==> src/rtl/cla_mp_seq.sv <==
// Byte-serial adder/subtractor: one 8-bit carry-lookahead slice is reused once per cycle,
// LSB byte first. Valid/ready on the request side and on the result side.

module cla_adder (
  input  logic [7:0] a,
  input  logic [7:0] b,
  input  logic       cin,
  output logic [7:0] sum,
  output logic       cout,
  output logic       c_msb
);
  logic [7:0] g, p;
  logic [8:0] c;

  assign g = a & b;
  assign p = a ^ b;

  // Each carry is a flat sum of generate terms gated by the propagate run above them
  always_comb begin : carry_tree
    logic pp;
    logic cn;
    c    = '0;
    c[0] = cin;
    for (int i = 0; i < 8; i++) begin
      cn = g[i];
      pp = p[i];
      for (int j = i - 1; j >= 0; j--) begin
        cn = cn | (pp & g[j]);
        pp = pp & p[j];
      end
      c[i+1] = cn | (pp & cin);
    end
  end

  assign sum   = p ^ c[7:0];
  assign cout  = c[8];
  assign c_msb = c[7];
endmodule

module cla_mp_seq #(
  parameter int unsigned NBYTES = 4
) (
  input  logic                clk,
  input  logic                rst_n,
  input  logic                in_valid,
  output logic                in_ready,
  input  logic [8*NBYTES-1:0] op_a,
  input  logic [8*NBYTES-1:0] op_b,
  input  logic                sub,
  input  logic                cin,
  output logic                out_valid,
  input  logic                out_ready,
  output logic [8*NBYTES-1:0] sum,
  output logic                cout,
  output logic                ovf,
  output logic                busy
);
  localparam int unsigned W  = 8 * NBYTES;
  localparam int unsigned IW = $clog2(NBYTES);
  localparam logic [IW-1:0] LastIdx = IW'(NBYTES - 1);

  typedef enum logic [1:0] {StIdle, StRun, StDone} state_e;

  state_e        state_q, state_d;
  logic [W-1:0]  a_q, a_d, b_q, b_d, sum_q, sum_d;
  logic [IW-1:0] idx_q, idx_d;
  logic          carry_q, carry_d, cout_q, cout_d, ovf_q, ovf_d;

  logic [IW+2:0] base;
  logic [7:0]    add_sum;
  logic          add_cout, add_cmsb;

  assign base = {idx_q, 3'b000};

  cla_adder u_slice (
    .a     (a_q[base +: 8]),
    .b     (b_q[base +: 8]),
    .cin   (carry_q),
    .sum   (add_sum),
    .cout  (add_cout),
    .c_msb (add_cmsb)
  );

  always_comb begin
    state_d = state_q;
    a_d     = a_q;
    b_d     = b_q;
    sum_d   = sum_q;
    idx_d   = idx_q;
    carry_d = carry_q;
    cout_d  = cout_q;
    ovf_d   = ovf_q;
    unique case (state_q)
      StIdle: begin
        if (in_valid) begin
          // Subtraction is a + ~b + 1
          a_d     = op_a;
          b_d     = op_b ^ {W{sub}};
          carry_d = sub | cin;
          idx_d   = '0;
          state_d = StRun;
        end
      end
      StRun: begin
        sum_d[base +: 8] = add_sum;
        carry_d          = add_cout;
        if (idx_q == LastIdx) begin
          cout_d  = add_cout;
          ovf_d   = add_cmsb ^ add_cout;
          idx_d   = '0;
          state_d = StDone;
        end else begin
          idx_d = idx_q + 1'b1;
        end
      end
      StDone: begin
        if (out_ready) state_d = StIdle;
      end
      default: state_d = StIdle;
    endcase
  end

  always_ff @(posedge clk or negedge rst_n) begin
    if (!rst_n) begin
      state_q <= StIdle;
      a_q     <= '0;
      b_q     <= '0;
      sum_q   <= '0;
      idx_q   <= '0;
      carry_q <= 1'b0;
      cout_q  <= 1'b0;
      ovf_q   <= 1'b0;
    end else begin
      state_q <= state_d;
      a_q     <= a_d;
      b_q     <= b_d;
      sum_q   <= sum_d;
      idx_q   <= idx_d;
      carry_q <= carry_d;
      cout_q  <= cout_d;
      ovf_q   <= ovf_d;
    end
  end

  assign in_ready  = (state_q == StIdle);
  assign out_valid = (state_q == StDone);
  assign busy      = (state_q != StIdle);
  assign sum       = sum_q;
  assign cout      = cout_q;
  assign ovf       = ovf_q;
endmodule
==> config.mk <==
export PLATFORM = ihp-sg13g2
export DESIGN_NAME = cla_mp_seq
export DESIGN_NICKNAME = d
export VERILOG_FILES = /design/src/rtl/cla_mp_seq.sv
export SDC_FILE = /design/constraint.sdc
export NUM_CORES = 1
export LEC_CHECK = 0
export CAP_MARGIN = 20
export CORE_ASPECT_RATIO = 0.75
export CORE_MARGIN = 20
export CORE_UTILIZATION = 25
export DETAILED_ROUTE_END_ITERATION = 8
export DONT_BUFFER_PORTS = 1
export HOLD_SLACK_MARGIN = 0.15
export PLACE_DENSITY = 0.46
export SYNTH_ARGS = -nofsm -noshare
export SYNTH_HDL_FRONTEND = slang
export SYNTH_HIERARCHICAL = 1
export SYNTH_SLANG_ARGS = --single-unit
==> constraint.sdc <==
create_clock -name clk -period 2.7 [get_ports clk]
set_clock_uncertainty 0.1 [all_clocks]
set_input_delay 0.27 -clock clk [delete_from_list [all_inputs] [get_ports clk]]
set_output_delay 0.27 -clock clk [all_outputs]
set_load 0.02 [all_outputs]
==> results.py, run 1 <==
metrics = {
    "yosys": {
        "netlist_area_um2": 9260,
        "synth_cell_types": 28,
        "ys_seq_area_frac": 0.545,
        "synth_seq_cells": 103,
        "ys.flop_type": "dfrbpq_1",
        "synth_nets": 425,
        "netlist_instances": 355,
        "ys_warn_count": 4,
        "synth_area_per_cell_um2": 26.1,
    },
    "global_route": {
        "gr-total-overflow": 0,
        "grt_pass1_vias": 3526,
        "track_usage": 0.0476,
        "grt_pass1_wl_mm": 27.9,
        "antenna_found_initial": 0,
        "grt_max_degree": 104,
    },
    "timing": {
        "rsz0062_at_grt": "false",
        "slew_viol_final": 0,
        "setup_violations": 0,
        "worst_slew_pin_slew_ns": 0.762,
        "post-route-period-util": 0.849,
        "setup_tns_ns": 0,
        "period_needed_ns": 2.29,
        "hold_violations": 0,
        "fmax_ghz": 0.436,
        "fin_hold_ws_ns": 0.216,
        "drv_fanout": 3,
        "slew_headroom": 0.696,
    },
    "clock_tree": {
        "insertion_delay_ns": 0.30,
        "clk_pin_slew_ns": 0.03,
        "cts_sinks": 103,
        "cts_tree": "done",
        "htree_levels": 4,
        "cts_resized": 0,
        "root_buffer": "buf_8",
        "cts_made_buffers": 17,
        "clock_path_buffers": 2,
    },
    "floorplan": {
        "die_w_um": 262,
        "initial_core_util": 0.257,
        "die_area_um2": 54200,
        "tap_cells": 0,
        "die_h_um": 207,
        "boundaryPins": 107,
        "core-area_um2": 36000,
        "rows": 43,
    },
    "placed_design": {
        "dp_cells": 353,
        "io_buffer_count": 0,
        "globalplace.congestion": 0.515,
        "dp_hpwl_mm": 13.9,
    },
    "worst_setup_path": {
        "worstPathCellList": "buf_4 -> mux4_1 -> a21oi_1 -> nor3_1 -> o21ai_1 -> a22oi_1 -> a21oi_1 -> nor2_1 -> xor2_1 -> mux2_1",
        "start_kind": "flop",
        "worstSetupPathType": "reg -> reg",
        "r2r-start": "idx_q[0]$_DFFE_PN0P_",
        "cp_max_fo": 8,
        "reg2reg_depth": 10,
        "max_stage_delay_ns": 0.41,
        "reg2reg_setup_slack_ns": 0.41,
        "path_common_cell": "a21oi_1",
        "timing.rr.end": "ovf$_DFFE_PN0P_",
        "cp.required_ns": 2.79,
        "crit_start": "idx_q[0]$_DFFE_PN0P_",
        "cp-end-kind": "flop",
        "slowest_stage": "dfrbpq_1",
        "critPathCapture": "ovf$_DFFE_PN0P_",
        "critical_path_arrival_ns": 2.38,
    },
    "outcome": {
        "run_status": "complete, but fails checks",
        "violations": "fanout limit",
    },
    "layout": {
        "ff_latch_area_um2": 5050,
        "instances_no_fill": 481,
        "drive_gt1_frac": 0.0541,
        "n_fill_cell": 2266,
        "syn_to_final_growth_pct": 23.3,
        "final_nets": 544,
        "multiInputGateArea_um2": 3700,
        "layout_commonest_cell": "dfrbpq_1",
        "final_cell_mix": "dfrbpq_1, dlygate4sd3_1, mux2_1",
        "diodes": 0,
    },
    "drt": {
        "drt-pass1-iter-count": 4,
        "dr_wl_metal3_mm": 9.04,
        "wl_metal4_um": 51,
        "wl_mm": 18.9,
        "wl_metal2_mm": 9.79,
        "via_per_inst": 6.27,
        "antenna_left": 0,
        "dr_total_vias": 3015,
        "wl_per_cell_um": 39.3,
        "drc_errors": 0,
        "first_iter_violations": 114,
    },
    "hold_path": {
        "hold_path.class": "reg -> reg",
    },
    "job": {
        "cap_violations": 0,
    },
}
[metal layers]
metal   GRT usage  part of all wire
Metal2      0.112              0.52
Metal4          0            0.0027
Metal3     0.0817              0.48
Metal5          0           0.00032
[worst max-delay path: cells and delay by family, from the launching register on]
kind / cells / cell delay (ns)
compound gates: 4 / 0.71
xor+xnor: 1 / 0.11
buf+inv: 1 / 0.27
flops: 1 / 0.41
mux: 2 / 0.44
simple gates: 2 / 0.14
[cell families (layout without fill, tap and decap cells)]
family	after synthesis	in the layout	share of synthesized area
and+or+nand+nor	35	35	0.0351
AOI/OAI and AO/OA	26	26	0.0276
buffers and inverters	27	153	0.0558
DFF	103	103	0.545
muxes	115	115	0.260
xor gates and xnor gates	49	49	0.0768
[layout make-up]
cell class              count  share of cell area
clock buffers              17              0.0656
clock inverters             9             0.00429
inverters                   7             0.00381
multi-input cells         225               0.324
flip-flops and latches    103               0.442
repair buffers            120               0.161
[state kept, by name, summed over array words and instances (netlist names)]
| signal | count |
|---|---|
| a_q | 32 |
| b_q | 32 |
| carry_q | 1 |
| cout | 1 |
| idx_q | 2 |
| ovf | 1 |
| state_q | 2 |
| sum | 32 |
[stage by stage]
step	worst slack, ns	util	area, um^2
2_1_floorplan	0.756	-	9260
3_3_place_gp	0.419	0.248	8930
3_5_place_dp	0.367	0.248	8930
4_1_cts	0.379	0.315	11300
5_1_grt	0.167	0.317	11400
6_report	0.406	0.317	11400
[timing repair]
item | 4_1_cts | 5_1_grt
hold endpoints to repair | 172 | 28
setup buffers | 0 | 0
endpoints found under the setup margin | 0 | 0
hold buffers | 99 | 3
[how the worst min path moves through the flow]
stage	startpoint	slack, ns	end	cells past startpoint
3_5_place_dp	b_q[17]$_DFFE_PN0P_	0.21	b_q[17]$_DFFE_PN0P_	1
6_report	a_q[9]$_DFFE_PN0P_	0.22	a_q[9]$_DFFE_PN0P_	1
5_1_grt	b_q[17]$_DFFE_PN0P_	0.22	b_q[17]$_DFFE_PN0P_	1
3_3_place_gp	a_q[29]$_DFFE_PN0P_	0.21	a_q[29]$_DFFE_PN0P_	1
2_1_floorplan	a_q[10]$_DFFE_PN0P_	0.20	a_q[10]$_DFFE_PN0P_	1
4_1_cts	rst_n	0.04	b_q[21]$_DFFE_PN0P_	0
[cell usage after synthesis (all sizes together), types with 3 or more instances]
cell type,instances,area share
mux4,16,0.066
nor2,8,0.0067
xor2,38,0.060
nor3,6,0.0067
inv,7,0.0047
buf,20,0.051
xnor2,11,0.017
o21ai,14,0.014
nand2b,6,0.0065
nand2,8,0.0067
a21o,3,0.0041
dfrbpq,103,0.54
mux2,99,0.19
a21oi,6,0.0059
Power of run 1 is left out: the tool's default activity adds up to more than one toggle a clock period on the data nets, which glitch-free logic cannot reach.
==> run 2, diff against run 1 <==
--- a/config.mk
+++ b/config.mk
@@ -5,6 +5,7 @@
 export SDC_FILE = /design/constraint.sdc
 export NUM_CORES = 1
 export LEC_CHECK = 0
+export ABC_AREA = 1
 export CAP_MARGIN = 20
 export CORE_ASPECT_RATIO = 0.75
 export CORE_MARGIN = 20
==> constraint.sdc (replaced) <==
create_clock -name clk -period 2.2 [get_ports clk]
set_clock_uncertainty 0.1 [all_clocks]
set_input_delay 0.22 -clock clk [delete_from_list [all_inputs] [get_ports clk]]
set_output_delay 0.22 -clock clk [all_outputs]
set_load 0.02 [all_outputs]
==> results.py, run 2 <==
metrics = {
    "timing": {
        "fin_hold_ws_ns": 0.168,
        "slew_headroom": 0.888,
        "setup_violations": 0,
        "fmax_ghz": 0.504,
        "rsz0062_at_grt": "false",
        "setup_tns_ns": 0,
        "post-route-period-util": 0.902,
        "hold_violations": 0,
        "drv_fanout": 2,
        "slew_viol_final": 0,
        "worst_slew_pin_slew_ns": 0.281,
        "period_needed_ns": 1.98,
    },
    "layout": {
        "syn_to_final_growth_pct": 29.0,
        "finish.utilization": 0.335,
        "final_cell_mix": "nand2_1, dlygate4sd3_1, dfrbpq_1",
        "diodes": 0,
        "layout_commonest_cell": "nand2_1",
        "drive_gt1_frac": 0.0537,
        "final_nets": 771,
        "n_fill_cell": 2281,
    },
    "yosys": {
        "netlist_instances": 562,
        "netlist_area_um2": 9020,
        "synth_compound_area_frac": 0.142,
        "synth_cell_types": 21,
        "netlist.area_leader.share": 0.560,
        "netlist_top_cells_area": "dfrbpq_1, nand2_1, o21ai_1",
        "synth_area_per_cell_um2": 16.0,
        "synth_comb_area_leader": "simple AND/OR/NAND/NOR gates",
        "synthMuxAreaShare": 0,
        "synth_seq_cells": 103,
        "ys_seq_area_frac": 0.560,
        "synth-simple-area-share": 0.170,
        "synth_nets": 632,
        "ys_warn_count": 4,
        "ys_top_cells_by_count": "nand2_1, dfrbpq_1, o21ai_1, inv_1, xnor2_1",
        "synth_xor_area_frac": 0.0628,
        "synth_most_common_cell": "nand2_1",
        "ys.flop_type": "dfrbpq_1",
        "yosys.area.top_type": "dfrbpq_1",
    },
    "clock_tree": {
        "insertion_delay_ns": 0.30,
        "cts_sinks": 103,
        "clock_path_buffers": 2,
        "cts_tree": "done",
        "htree_levels": 4,
        "root_buffer": "buf_8",
        "cts_made_buffers": 17,
        "clk_pin_slew_ns": 0.03,
    },
    "drt": {
        "antenna_left": 0,
        "via_per_inst": 5.72,
        "dr_total_vias": 4048,
        "drt-pass1-iter-count": 4,
        "wl_per_cell_um": 29.7,
        "wl_mm": 21.0,
        "wl_metal4_um": 138,
        "dr_wl_metal3_mm": 10.6,
        "drc_errors": 0,
        "wl_metal2_mm": 10.3,
        "first_iter_violations": 118,
    },
    "outcome": {
        "run_status": "complete, but fails checks",
        "violations": "fanout limit",
    },
    "floorplan": {
        "rows": 42,
        "die_w_um": 259,
        "initial_core_util": 0.260,
        "boundaryPins": 107,
        "die_area_um2": 53000,
        "tap_cells": 0,
        "die_h_um": 204,
        "core-area_um2": 34700,
    },
    "worst_setup_path": {
        "timing.rr.end": "ovf$_DFFE_PN0P_",
        "cp.required_ns": 2.26,
        "path_common_cell": "nand3_1",
        "cp_max_fo": 6,
        "start_kind": "flop",
        "worstPathCellList": "nand2_1 -> inv_1 -> a22oi_1 -> nand2_1 -> nor2_2 -> o21ai_1 -> nand2_2 -> nand3_1 -> nand3_1 -> nand3_1 -> nand3_1 -> nand3_1 -> nand3_1 -> nand2_1 -> xnor2_1 -> o21ai_1",
        "slowest_stage": "dfrbpq_1",
        "reg2reg_setup_slack_ns": 0.22,
        "worstSetupPathType": "reg -> reg",
        "max_stage_delay_ns": 0.23,
        "cp-end-kind": "flop",
        "r2r-start": "idx_q[0]$_DFFE_PN0P_",
        "critical_path_arrival_ns": 2.05,
        "reg2reg_depth": 16,
    },
    "power_and_ir_drop": {
        "p_leak_nw": 1520,
        "p_total_w": 0.00864,
        "vdd_ir_drop_max_uv": 36700,
        "power_density_nw_per_um2": 743,
    },
    "placed_design": {
        "io_buffer_count": 0,
        "dp_hpwl_mm": 16.2,
        "globalplace.congestion": 0.523,
    },
    "global_route": {
        "antenna_found_initial": 0,
        "grt_pass1_vias": 4447,
        "grt_pass1_wl_mm": 32.0,
        "grt_max_degree": 104,
        "gr-total-overflow": 0,
        "track_usage": 0.0543,
    },
    "hold_path": {
        "min-delay-start": "in_valid",
        "min_to": "b_q[6]$_DFFE_PN0P_",
        "min_path_cells": 4,
        "hold_path.class": "in -> reg",
    },
    "job": {
        "cap_violations": 0,
    },
}
## run 2: power by group
| group | internal (W) | switching, W | total, W |
|---|---|---|---|
| Clock | 0.00110 | 0.000578 | 0.00168 |
| Sequential | 0.00378 | 0.000545 | 0.00432 |
| Combinational | 0.00100 | 0.00163 | 0.00263 |
## run 2: cells by family (layout without fill, tap and decap cells)
kind of cell | Yosys count | count (layout)
DFF | 103 | 103
and+or+nand+nor | 197 | 197
xor gates and xnor gates | 39 | 39
buffers and inverters | 86 | 232
AOI/OAI and AO/OA | 137 | 137
## run 2: repair_timing
item                       in CTS  in global routing
gates resized for setup         0                  1
hold buffers                  105                  2
setup endpoints to repair       0                  5
setup buffers                   0                  0
hold endpoints to repair      171                103
## run 2: worst max-delay path by stage
stage,from,slack [ns],to,depth (start not counted)
2_1_floorplan,idx_q[1]$_DFFE_PN0P_,0.40,carry_q$_DFFE_PN0P_,19
3_3_place_gp,idx_q[1]$_DFFE_PN0P_,0.24,carry_q$_DFFE_PN0P_,16
3_5_place_dp,idx_q[1]$_DFFE_PN0P_,0.20,carry_q$_DFFE_PN0P_,16
4_1_cts,idx_q[1]$_DFFE_PN0P_,0.19,carry_q$_DFFE_PN0P_,16
5_1_grt,idx_q[0]$_DFFE_PN0P_,0.006,carry_q$_DFFE_PN0P_,17
6_report,idx_q[0]$_DFFE_PN0P_,0.22,ovf$_DFFE_PN0P_,16
## run 2: layer usage
| metal | track usage | part of all wire | up-vias |
|---|---|---|---|
| Metal2 | 0.121 | 0.49 | 1840 |
| Metal3 | 0.0982 | 0.50 | 26 |
| Metal1 | - | - | 2182 |
| Metal5 | 0 | 0 | - |
| Metal4 | 0 | 0.0066 | 0 |
## run 2: layout make-up
class                      instances  area (um^2)  area share
sequential                       103         5050       0.434
timing repair buffer             147         2070       0.178
multi-input combinational        373         3390       0.291
clock buffer                      17          749      0.0644
inverter                          59          327      0.0281
clock inverter                     9         49.0     0.00421
## run 2: worst max-delay path: cells and delay by family (launching register included)
kind	cells	cell delay, ns
flip-flops	1	0.23
AO/OA/AOI/OAI	3	0.35
AND/OR/NAND/NOR	11	0.94
XOR/XNOR	1	0.13
buffers and inverters	1	0.10
## run 2: stage by stage
stage | cells | setup slack (ns) | area, um^2
final | 708 | 0.216 | 11600
after CTS | 706 | 0.190 | 11600
after global placement | 575 | 0.244 | 9050
after global routing | 708 | 0.00618 | 11600
after detailed placement | 575 | 0.200 | 9050
after floorplan | 562 | 0.400 | 9020
(Power assumes the default switching activity.)
